$ cat config.mk
export PLATFORM = ihp-sg13g2
export DESIGN_NAME = config_bank
export DESIGN_NICKNAME = d
export VERILOG_FILES = /design/src/rtl/cfg_pkg.sv /design/src/rtl/cfg_range_check.sv /design/src/rtl/config_bank.sv
export SDC_FILE = /design/constraint.sdc
export NUM_CORES = 1
export LEC_CHECK = 0
export BUFFER_PORTS_ARGS = -buffer_cell sg13g2_buf_4
export CORE_UTILIZATION = 38
export CTS_CLUSTER_DIAMETER = 40
export DETAILED_ROUTE_END_ITERATION = 10
export PLACE_DENSITY_LB_ADDON = 0.08
export SETUP_SLACK_MARGIN = 0.2
export SYNTH_ARGS = -nofsm -noshare
export SYNTH_HDL_FRONTEND = slang
export SYNTH_SLANG_ARGS = --single-unit
$ cat constraint.sdc
create_clock -name clk -period 1.5 [get_ports clk]
set_clock_uncertainty 0.05 [all_clocks]
set_input_delay 0.3 -clock clk [delete_from_list [all_inputs] [get_ports clk]]
set_output_delay 0.3 -clock clk [all_outputs]
set_load 0.01 [all_outputs]
$ cat src/rtl/cfg_pkg.sv
// Shared definitions for the configuration bank: command/response encodings,
// FSM states, and the default map for the standard four-slot configuration.
package cfg_pkg;

  localparam int CFG_NUM = 4;
  localparam int CFG_DW  = 8;

  // Slot roles in the standard map.
  localparam int SLOT_MAX_PER_SIZE = 0;
  localparam int SLOT_ELEM_MIN     = 1;
  localparam int SLOT_ELEM_MAX     = 2;
  localparam int SLOT_COUNTDOWN    = 3;

  // Packed per-slot values, slot 0 in the LSBs.
  localparam logic [CFG_NUM*CFG_DW-1:0] CFG_DEFAULTS    = {8'd10, 8'd9,  8'd0,  8'd2};
  localparam logic [CFG_NUM*CFG_DW-1:0] CFG_LO_BOUNDS   = {8'd1,  8'h80, 8'h80, 8'd1};
  localparam logic [CFG_NUM*CFG_DW-1:0] CFG_HI_BOUNDS   = {8'd99, 8'h7F, 8'h7F, 8'd10};
  localparam logic [CFG_NUM-1:0]        CFG_SIGNED_MASK = 4'b0110;

  typedef enum logic [1:0] {
    OP_WRITE   = 2'd0,
    OP_COMMIT  = 2'd1,
    OP_ABORT   = 2'd2,
    OP_RESTORE = 2'd3
  } cfg_op_e;

  typedef enum logic [2:0] {
    RSP_OK      = 3'd0,
    RSP_BAD_IDX = 3'd1,
    RSP_RANGE   = 3'd2,
    RSP_EMPTY   = 3'd3,
    RSP_ORDER   = 3'd4
  } cfg_rsp_e;

  typedef enum logic [1:0] {
    ST_IDLE  = 2'd0,
    ST_CHECK = 2'd1,
    ST_APPLY = 2'd2
  } cfg_state_e;

endpackage

$ cat src/rtl/cfg_range_check.sv
// Inclusive bounds check of one slot value, signed or unsigned per slot.
module cfg_range_check #(
  parameter int DW = 8
) (
  input  logic [DW-1:0] value,
  input  logic [DW-1:0] lo,
  input  logic [DW-1:0] hi,
  input  logic          signed_en,
  output logic          in_range
);

  // lo <= value <= hi, interpreting all three as two's complement when signed_en
  always_comb begin
    if (signed_en) begin
      in_range = ($signed(value) >= $signed(lo)) && ($signed(value) <= $signed(hi));
    end else begin
      in_range = (value >= lo) && (value <= hi);
    end
  end

endmodule

$ cat src/rtl/config_bank.sv
// Transactional configuration bank: writes go to a shadow copy, COMMIT moves
// dirty slots to the active copy after a min<=max pair check. Every command
// takes three cycles (IDLE -> CHECK -> APPLY) and ends with one response pulse.
module config_bank
  import cfg_pkg::*;
#(
  parameter int                      NUM_CFG     = CFG_NUM,
  parameter int                      DW          = CFG_DW,
  parameter int                      IDX_W       = 2,
  parameter logic [NUM_CFG*DW-1:0]   DEFAULTS    = CFG_DEFAULTS,
  parameter logic [NUM_CFG*DW-1:0]   LO_BOUNDS   = CFG_LO_BOUNDS,
  parameter logic [NUM_CFG*DW-1:0]   HI_BOUNDS   = CFG_HI_BOUNDS,
  parameter logic [NUM_CFG-1:0]      SIGNED_MASK = CFG_SIGNED_MASK,
  parameter int                      PAIR_LO     = SLOT_ELEM_MIN,
  parameter int                      PAIR_HI     = SLOT_ELEM_MAX
) (
  input  logic                    clk,
  input  logic                    rst_n,
  input  logic                    cmd_valid,
  output logic                    cmd_ready,
  input  logic [1:0]              cmd_op,
  input  logic [IDX_W-1:0]        cmd_idx,
  input  logic [DW-1:0]           cmd_data,
  output logic                    rsp_valid,
  output logic [2:0]              rsp_code,
  input  logic                    rd_shadow,
  input  logic [IDX_W-1:0]        rd_idx,
  output logic [DW-1:0]           rd_data,
  output logic [NUM_CFG*DW-1:0]   cfg_flat,
  output logic [NUM_CFG-1:0]      cfg_update,
  output logic                    pending
);

  localparam int SLOT_W  = (NUM_CFG > 1) ? $clog2(NUM_CFG) : 1;
  localparam bit PAIR_EN = (PAIR_LO != PAIR_HI);

  cfg_state_e            state_q, state_d;
  cfg_op_e               op_q;
  logic [IDX_W-1:0]      idx_q;
  logic [DW-1:0]         data_q;
  cfg_rsp_e              code_q, check_code, rsp_code_q;
  logic [NUM_CFG*DW-1:0] shadow_q, active_q;
  logic [NUM_CFG-1:0]    dirty_q, cfg_update_q;
  logic                  rsp_valid_q;
  logic [DW-1:0]         rd_data_q, rd_next;

  logic                  accept, idx_ok, rd_ok, in_range, pair_ok;
  logic [SLOT_W-1:0]     wr_slot, rd_slot;
  logic [DW-1:0]         lo_sel, hi_sel, pair_a, pair_b;
  logic                  sgn_sel;

  // FSM state register
  always_ff @(posedge clk) begin
    // NOTE: sequential state uses <= so every flop samples the pre-edge values.
    if (!rst_n) state_q <= ST_IDLE;
    else        state_q <= state_d;
  end

  // FSM next state: a command walks IDLE -> CHECK -> APPLY -> IDLE
  always_comb begin
    // NOTE: default first, so no path leaves state_d unassigned and no latch appears.
    state_d = state_q;
    unique case (state_q)
      ST_IDLE:  if (cmd_valid) state_d = ST_CHECK;
      ST_CHECK: state_d = ST_APPLY;
      ST_APPLY: state_d = ST_IDLE;
      default:  state_d = ST_IDLE;
    endcase
  end

  // FSM outputs: the bank only takes a new command while idle
  always_comb begin
    cmd_ready = (state_q == ST_IDLE);
  end

  assign accept  = cmd_valid && cmd_ready;
  assign idx_ok  = (int'(idx_q) < NUM_CFG);
  assign wr_slot = idx_q[SLOT_W-1:0];
  assign rd_ok   = (int'(rd_idx) < NUM_CFG);
  assign rd_slot = rd_idx[SLOT_W-1:0];
  assign pair_a  = shadow_q[PAIR_LO*DW +: DW];
  assign pair_b  = shadow_q[PAIR_HI*DW +: DW];

  // Bounds of the addressed slot; zeros for a bad index, whose result is unused
  always_comb begin
    lo_sel  = '0;
    hi_sel  = '0;
    sgn_sel = 1'b0;
    if (idx_ok) begin
      lo_sel  = LO_BOUNDS[int'(wr_slot)*DW +: DW];
      hi_sel  = HI_BOUNDS[int'(wr_slot)*DW +: DW];
      sgn_sel = SIGNED_MASK[wr_slot];
    end
  end

  cfg_range_check #(.DW(DW)) u_range (
    .value     (data_q),
    .lo        (lo_sel),
    .hi        (hi_sel),
    .signed_en (sgn_sel),
    .in_range  (in_range)
  );

  // Pair check on the shadow copy: clean slots there equal their active value
  always_comb begin
    pair_ok = 1'b1;
    if (PAIR_EN) begin
      if (SIGNED_MASK[PAIR_LO]) pair_ok = ($signed(pair_a) <= $signed(pair_b));
      else                      pair_ok = (pair_a <= pair_b);
    end
  end

  // Outcome of the latched command, registered on the CHECK edge
  always_comb begin
    check_code = RSP_OK;
    unique case (op_q)
      OP_WRITE: begin
        if (!idx_ok)        check_code = RSP_BAD_IDX;
        else if (!in_range) check_code = RSP_RANGE;
      end
      OP_COMMIT: begin
        if (dirty_q == '0)  check_code = RSP_EMPTY;
        else if (!pair_ok)  check_code = RSP_ORDER;
      end
      default: check_code = RSP_OK;
    endcase
  end

  // Read mux: out-of-range indices read as zero
  always_comb begin
    rd_next = '0;
    if (rd_ok) begin
      rd_next = rd_shadow ? shadow_q[int'(rd_slot)*DW +: DW]
                          : active_q[int'(rd_slot)*DW +: DW];
    end
  end

  // Command capture, check result, APPLY-edge state update and response pulse
  always_ff @(posedge clk) begin
    if (!rst_n) begin
      // NOTE: the slot arrays are tiny and must start from known defaults, so unlike a RAM they are reset.
      shadow_q     <= DEFAULTS;
      active_q     <= DEFAULTS;
      dirty_q      <= '0;
      op_q         <= OP_WRITE;
      idx_q        <= '0;
      data_q       <= '0;
      code_q       <= RSP_OK;
      rsp_valid_q  <= 1'b0;
      rsp_code_q   <= RSP_OK;
      cfg_update_q <= '0;
      rd_data_q    <= '0;
    end else begin
      rsp_valid_q  <= 1'b0;
      cfg_update_q <= '0;
      rd_data_q    <= rd_next;
      if (accept) begin
        op_q   <= cfg_op_e'(cmd_op);
        idx_q  <= cmd_idx;
        data_q <= cmd_data;
      end
      if (state_q == ST_CHECK) code_q <= check_code;
      if (state_q == ST_APPLY) begin
        rsp_valid_q <= 1'b1;
        rsp_code_q  <= code_q;
        if (code_q == RSP_OK) begin
          unique case (op_q)
            OP_WRITE: begin
              shadow_q[int'(wr_slot)*DW +: DW] <= data_q;
              dirty_q[wr_slot]                 <= 1'b1;
            end
            OP_COMMIT: begin
              for (int i = 0; i < NUM_CFG; i++) begin
                if (dirty_q[i]) begin
                  active_q[i*DW +: DW] <= shadow_q[i*DW +: DW];
                  cfg_update_q[i]      <= (shadow_q[i*DW +: DW] != active_q[i*DW +: DW]);
                end
              end
              dirty_q <= '0;
            end
            OP_ABORT: begin
              shadow_q <= active_q;
              dirty_q  <= '0;
            end
            OP_RESTORE: begin
              for (int i = 0; i < NUM_CFG; i++) begin
                cfg_update_q[i] <= (active_q[i*DW +: DW] != DEFAULTS[i*DW +: DW]);
              end
              active_q <= DEFAULTS;
              shadow_q <= DEFAULTS;
              dirty_q  <= '0;
            end
            default: ;
          endcase
        end
      end
    end
  end

  assign rsp_valid  = rsp_valid_q;
  assign rsp_code   = rsp_code_q;
  assign rd_data    = rd_data_q;
  assign cfg_flat   = active_q;
  assign cfg_update = cfg_update_q;
  assign pending    = |dirty_q;

endmodule

======== Word level (Yosys, flattened, before mapping) ========
Index checks and enable logic that the tools add are counted.
word-level totals
  register bits after elaboration ......... 101
  bits of input ports ..................... 18
  output and inout port bits .............. 50
  word-level logic and storage cells ...... 93
operators by class
  add/sub/neg operators ................... 1
  magnitude comparators ................... 7
  equal/unequal tests ..................... 17
  shift operators ......................... 6
  muxes and demuxes ....................... 26
  bitwise operators ....................... 1
  reduce and logical (&&, ||, !) cells .... 20
operators with widths
  cell                     count
  $pmux 32 s3              1
  $pmux 32 s2              1
  $shiftx 32x6->8          2
  $shiftx 32x6->8 const A  2
  $mux 8                   5
  $neg 5->33               1
  $shift 8x33->32 const A  1
  $shiftx 8x33->32         1
  $bwmux 32                1
  $ne 8x8->1               4
  $le 8x8->1               3
  $ge 8x8->1               2
  $ne 8x4->1 const B       2
  $pmux 4 s2               2
  $reduce_and 4->1         4
  $ne 2x2->1 const B       5
  $mux 1                   8
  $ne 8x2->1 const B       1
  $reduce_bool 8->1        1
  $eq 2x2->1 const B       3
  $mux 3                   2
  $pmux 3 s2               1
  $reduce_and 3->1         2
  $eq 2x1->1 const B       2
  16 further kinds         21

======== Depth between registers and ports, before layout ========
  depth after elaboration ................. 6
  depth in mapped cells ................... 9
  depth with buffers taken out ............ 5

======== By module ========
A second synthesis with hierarchy kept.
unflattened totals
  cells, all modules ...................... 734
  area total of the unflattened synthesis .. 11392.5 µm²
modules (own cells, without submodules)
  module           instances  cells each  area each (µm²)
  config_bank      1          664         10750.2
  cfg_range_check  1          70          642.3

======== Worst setup path before layout ========
Ideal clock, no wire load.
  kind .................................... input to register
  start ................................... in rd_idx[0]
  end ..................................... reg rd_data_q[7] (netlist: rd_data[7])
  setup time .............................. 0.127 ns
  data arrival time ....................... 0.955 ns
  required time ........................... 1.323 ns
  setup slack ............................. 0.368 ns
  stages on the path ...................... 5
  path buffers ............................ 2
  path through ............................ buf_2 > buf_4 > mux4_1 > nand2_1 > a21oi_1
on the way
  word-level cells in the longest chain between the ends .. 2
  elaborated cells on any way between the ends .. 3
RTL lines
  element                                    line                                    text
  start, declared                            config_bank.sv:27                       input logic [IDX_W-1:0] rd_idx,
  $shiftx 32x6->8, on equally long branches  config_bank.sv:134, config_bank.sv:133
  $mux 8 (*)                                 config_bank.sv:133                      rd_next = rd_shadow ? shadow_q[int'(rd_slot)*DW +: DW]
  end signal, assigned                       config_bank.sv:156                      rd_data_q <= rd_next;
  end, declared                              config_bank.sv:45                       logic [DW-1:0] rd_data_q, rd_next;
Mark *: on every way between the ends. The rest lies on a longest branch, timed or not.
A chain may end at the register's enable or synchronous reset.

======== Worst setup path after layout ========
  start ................................... reg dirty_q[0]
  end ..................................... out pending
on the way
  word-level cells in the longest chain between the ends .. 1
RTL lines
  element                          line                text
  start, declared                  config_bank.sv:43   logic [NUM_CFG-1:0] dirty_q, cfg_update_q;
  start signal, assigned           config_bank.sv:144  dirty_q <= '0;
  start signal, assigned by index  config_bank.sv:170  dirty_q[wr_slot] <= 1'b1;
  start signal, assigned           config_bank.sv:179  dirty_q <= '0;
  $reduce_or 4->1                  config_bank.sv:205  assign pending = |dirty_q;
  end, declared                    config_bank.sv:31   output logic pending
Every way passes these cells.

==> qor.log <==
[sta] final period utilization 0.831
[clock_tree] CTS Buf Count 17
[setup_path] startpoint class of the critical path flip-flop
[sta] Sum Neg Setup Slack 0 ps
[clock_tree] H-tree levels 4
[sta] setup repair after global routing missed its margin no
[detailed_routing] number of nets still failing antenna checks after routing 0
[setup_path] worst setup path startpoint dirty_q[0]$_SDFFE_PN0P_
[setup_path] worst reg-to-reg setup slack 290 ps
[grt] total routing usage reported by global routing 0.0821
[detailed_routing] number of vias in the routed layout 5160
[sta] Period minus WS final 1250 ps
[yosys] gate count after technology mapping 674
[sta] setup violation total in the final timing report 0
[sta] final-report hold violation count 0
[clock_tree] clock-pin slew on the worst setup and hold paths 30 ps
[detailed_routing] aggregate routed wire length 25600 µm
[setup_path] Required @ worst endpoint 1150 ps
[detailed_routing] 1st-iter DRT viols 295
[cells_and_area] fill cell instance count of the final layout 1722
[floorplanning] top-level port count 68
[cells_and_area] share of cells above drive strength 1 0.161
[setup_path] largest fanout on the critical path 3
[min_path] Hold Crit Class input pin to flip-flop
[floorplanning] horizontal extent of the die 205 µm
[detailed_routing] first-pass iteration count of the detailed router 4
[setup_path] launching point of the worst reg2reg path state_q[1]$_SDFFE_PN0P_
[floorplanning] vertical extent of the die 205 µm
[yosys] synth warn 1
[yosys] library cell occupying the most area in the post-synthesis netlist dfrbpq_1
[setup_path] worst reg2reg endpoint cfg_flat[12]$_SDFFE_PN0P_
[detailed_routing] Via-to-Cell Ratio 5.89
[floorplanning] starting density of the core 0.388
[place] IO buf count 67
[setup_path] Slowest cell on crit path dfrbpq_1
[floorplanning] tapcells inserted 0
[sta] timing-limited maximum frequency 0.802 GHz
[clock_tree] Skew-Pair Late Insertion Delay 300 ps
[power] total power density per cell area 484 nW/µm²
[yosys] ranking of synthesized cells by area dfrbpq_1 (45%), nand2_1 (7.0%), a21oi_1 (6.3%)
[cells_and_area] diodes inserted 0
[clock_tree] cell at the root of the clock tree buf_8
[run_status] status finished with violations
[sta] Worst-Margin Slew 311 ps
[min_path] source of the worst hold timing path cmd_data[5]
[setup_path] Critical Path, Cell by Cell inv_1 > nand4_1 > buf_2 > buf_4
[setup_path] data arrival time of the critical path 900 ps
[grt] pin count of the biggest net entering global routing 17
[setup_path] path type of the worst setup path flip-flop to primary output
[yosys] number of distinct library cells after synthesis 37
[cells_and_area] Final Net Count 885
[grt] number of global-route vias before repair 5279
[setup_path] Worst Reg2Reg Path Length in Cells 7
[clock_tree] number of buffers on the longest clock path 2
[yosys] sequential share of the synthesized area 0.452
[detailed_routing] WL/cell 29.2 µm
[clock_tree] CTS tree built
[floorplanning] placeable core region 28200 µm²
[place] gpl congestion 0.515
[cells_and_area] multi-input combinational cell area 5170 µm²
[clock_tree] CTS sink count 101
[yosys] Mapped Area 10900 µm²
[cells_and_area] sequential standard cell area 4950 µm²
[sta] pins over their fanout limit 1
[detailed_routing] Residual DRC 0
[floorplanning] Core Rows 44
[setup_path] element type at the critical path end primary output
[yosys] area share of the largest cell type after synthesis 0.452
[cells_and_area] layout overhead on the synthesized area 22.5%
[run] count of max-cap constraint violations 0
[run_status] violated checks max-fanout violations
[power] leakage 0.990 µW
[min_path] worst hold path stage count 3
[min_path] terminating pin of the worst hold path data_q[5]$_SDFFE_PN0P_
[place] placement-stage cell area 12400 µm²
[grt] number of antenna violations at the first check in global routing 0
[grt] first-pass GRT wire length 38500 µm
[sta] final-report max-slew violation count 0
[sta] relative max-transition margin 0.876
[cells_and_area] Final Instance Area 13400 µm²
[yosys] average cell area after synthesis 16.2 µm²
[power] IR drop worst, VDD 6.71 mV
[yosys] register bit count reported by yosys 101
[floorplanning] Die Footprint 41900 µm²
[place] post-DP HPWL 20100 µm
[grt] overflow left after global routing 0
[setup_path] biggest cell delay along the critical path 190 ps
layer usage:
| metal | global-route usage | wire [µm] | vias up | part of all wire |
|---|---|---|---|---|
| Metal5 | 0 | 0 | - | 0 |
| Metal4 | 0.00138 | 1040 | 0 | 0.041 |
| Metal3 | 0.140 | 12000 | 99 | 0.47 |
| Metal2 | 0.192 | 12500 | 2372 | 0.49 |
| Metal1 | - | - | 2689 | - |
flip-flops by register name (all words and copies together) (netlist names), 3 cells and up:
signal      cells
cfg_flat       32
shadow_q       32
data_q          8
rd_data         8
cfg_update      4
dirty_q         4
code_q          3
rsp_code        3
Yosys cell counts:
master,instances
nand2_1,106
dfrbpq_1,101
a21oi_1,76
o21ai_1,57
nand3_1,47
nand2b_1,34
xor2_1,32
buf_2,24
and2_1,18
inv_1,18
nor4_1,18
buf_1,17
nor2_1,17
mux4_1,16
mux2_1,13
nand2_2,11
buf_4,10
buf_8,8
nor2b_1,8
or2_1,7
a21oi_2,6
nor3_1,5
a21o_1,4
a22oi_1,3
nand4_1,3
a221oi_1,2
inv_2,2
nor3_2,2
and2_2,1
and3_1,1
and4_1,1
buf_16,1
nand3b_1,1
nor2_2,1
nor2b_2,1
tiehi,1
xnor2_1,1
report_power, final:
| group | switching [µW] | internal [µW] |
|---|---|---|
| Sequential | 26.0 | 3650 |
| Combinational | 206 | 155 |
| Clock | 834 | 1620 |
per-stage QoR:
stage	power, µW	util	std cells	hold slack (ps)	worst slack, ps
6_report	6490	0.476	876	129	254
5_1_grt	6680	0.476	876	106	198
4_1_cts	6540	0.469	865	97.9	191
3_5_place_dp	4060	0.439	836	249	194
3_3_place_gp	4050	0.439	836	247	208
2_1_floorplan	3960	-	774	233	368
cell type report:
| class | count | area share |
|---|---|---|
| clock buffer | 17 | 0.0559 |
| clock inverter | 11 | 0.00447 |
| inverter | 20 | 0.00880 |
| multi-input combinational | 492 | 0.386 |
| sequential | 101 | 0.369 |
| tie | 101 | 0.0547 |
| timing repair buffer | 134 | 0.121 |
what timing repair did:
item | in CTS | in global routing
hold buffers | 0 | 0
endpoints found under the setup margin | 2 | 68
pin swaps | 1 | 1
setup buffers | 1 | 11
gates resized for setup | 2 | 14
logic make-up (layout without fill, tap and decap cells):
group / after synthesis / in the layout / synth area share
buffers and inverters: 80 / 182 / 0.0761
xor gates and xnor gates: 33 / 33 / 0.0438
muxes: 29 / 29 / 0.0772
and+or+nand+nor: 282 / 282 / 0.222
other: 1 / 101 / 0.000663
AOI/OAI and AO/OA: 148 / 148 / 0.128
DFF: 101 / 101 / 0.452
critical path: cells and delay by family (launching register included):
kind | cells | cell delay (ps)
buf+inv | 3 | 290
flops | 1 | 190
simple gates | 1 | 120
worst max-delay path by stage:
| stage | slack (ps) | end | cells past startpoint |
|---|---|---|---|
| after floorplan | 370 | rd_data[7]$_SDFF_PN0_ | 5 |
| after global placement | 210 | shadow_q[13]$_SDFFE_PN0P_ | 6 |
| after detailed placement | 190 | cfg_update[1]$_SDFF_PN0_ | 4 |
| after CTS | 190 | cfg_flat[19]$_SDFFE_PN1P_ | 5 |
| after global routing | 200 | cfg_flat[3]$_SDFFE_PN0P_ | 6 |
| final | 250 | pending | 4 |
layout by cell type, fill, tap and decap left out, types with 18 or more instances in the layout:
cell and n:
xor2_1 32, nand2_1 105, inv_1 26, tiehi 101, nand2b_1 34, a21oi_1 76
nor4_1 18, buf_1 44, buf_4 74, dfrbpq_1 100, o21ai_1 57, nand3_1 47
No activity file was read; power rests on OpenSTA's default activity.
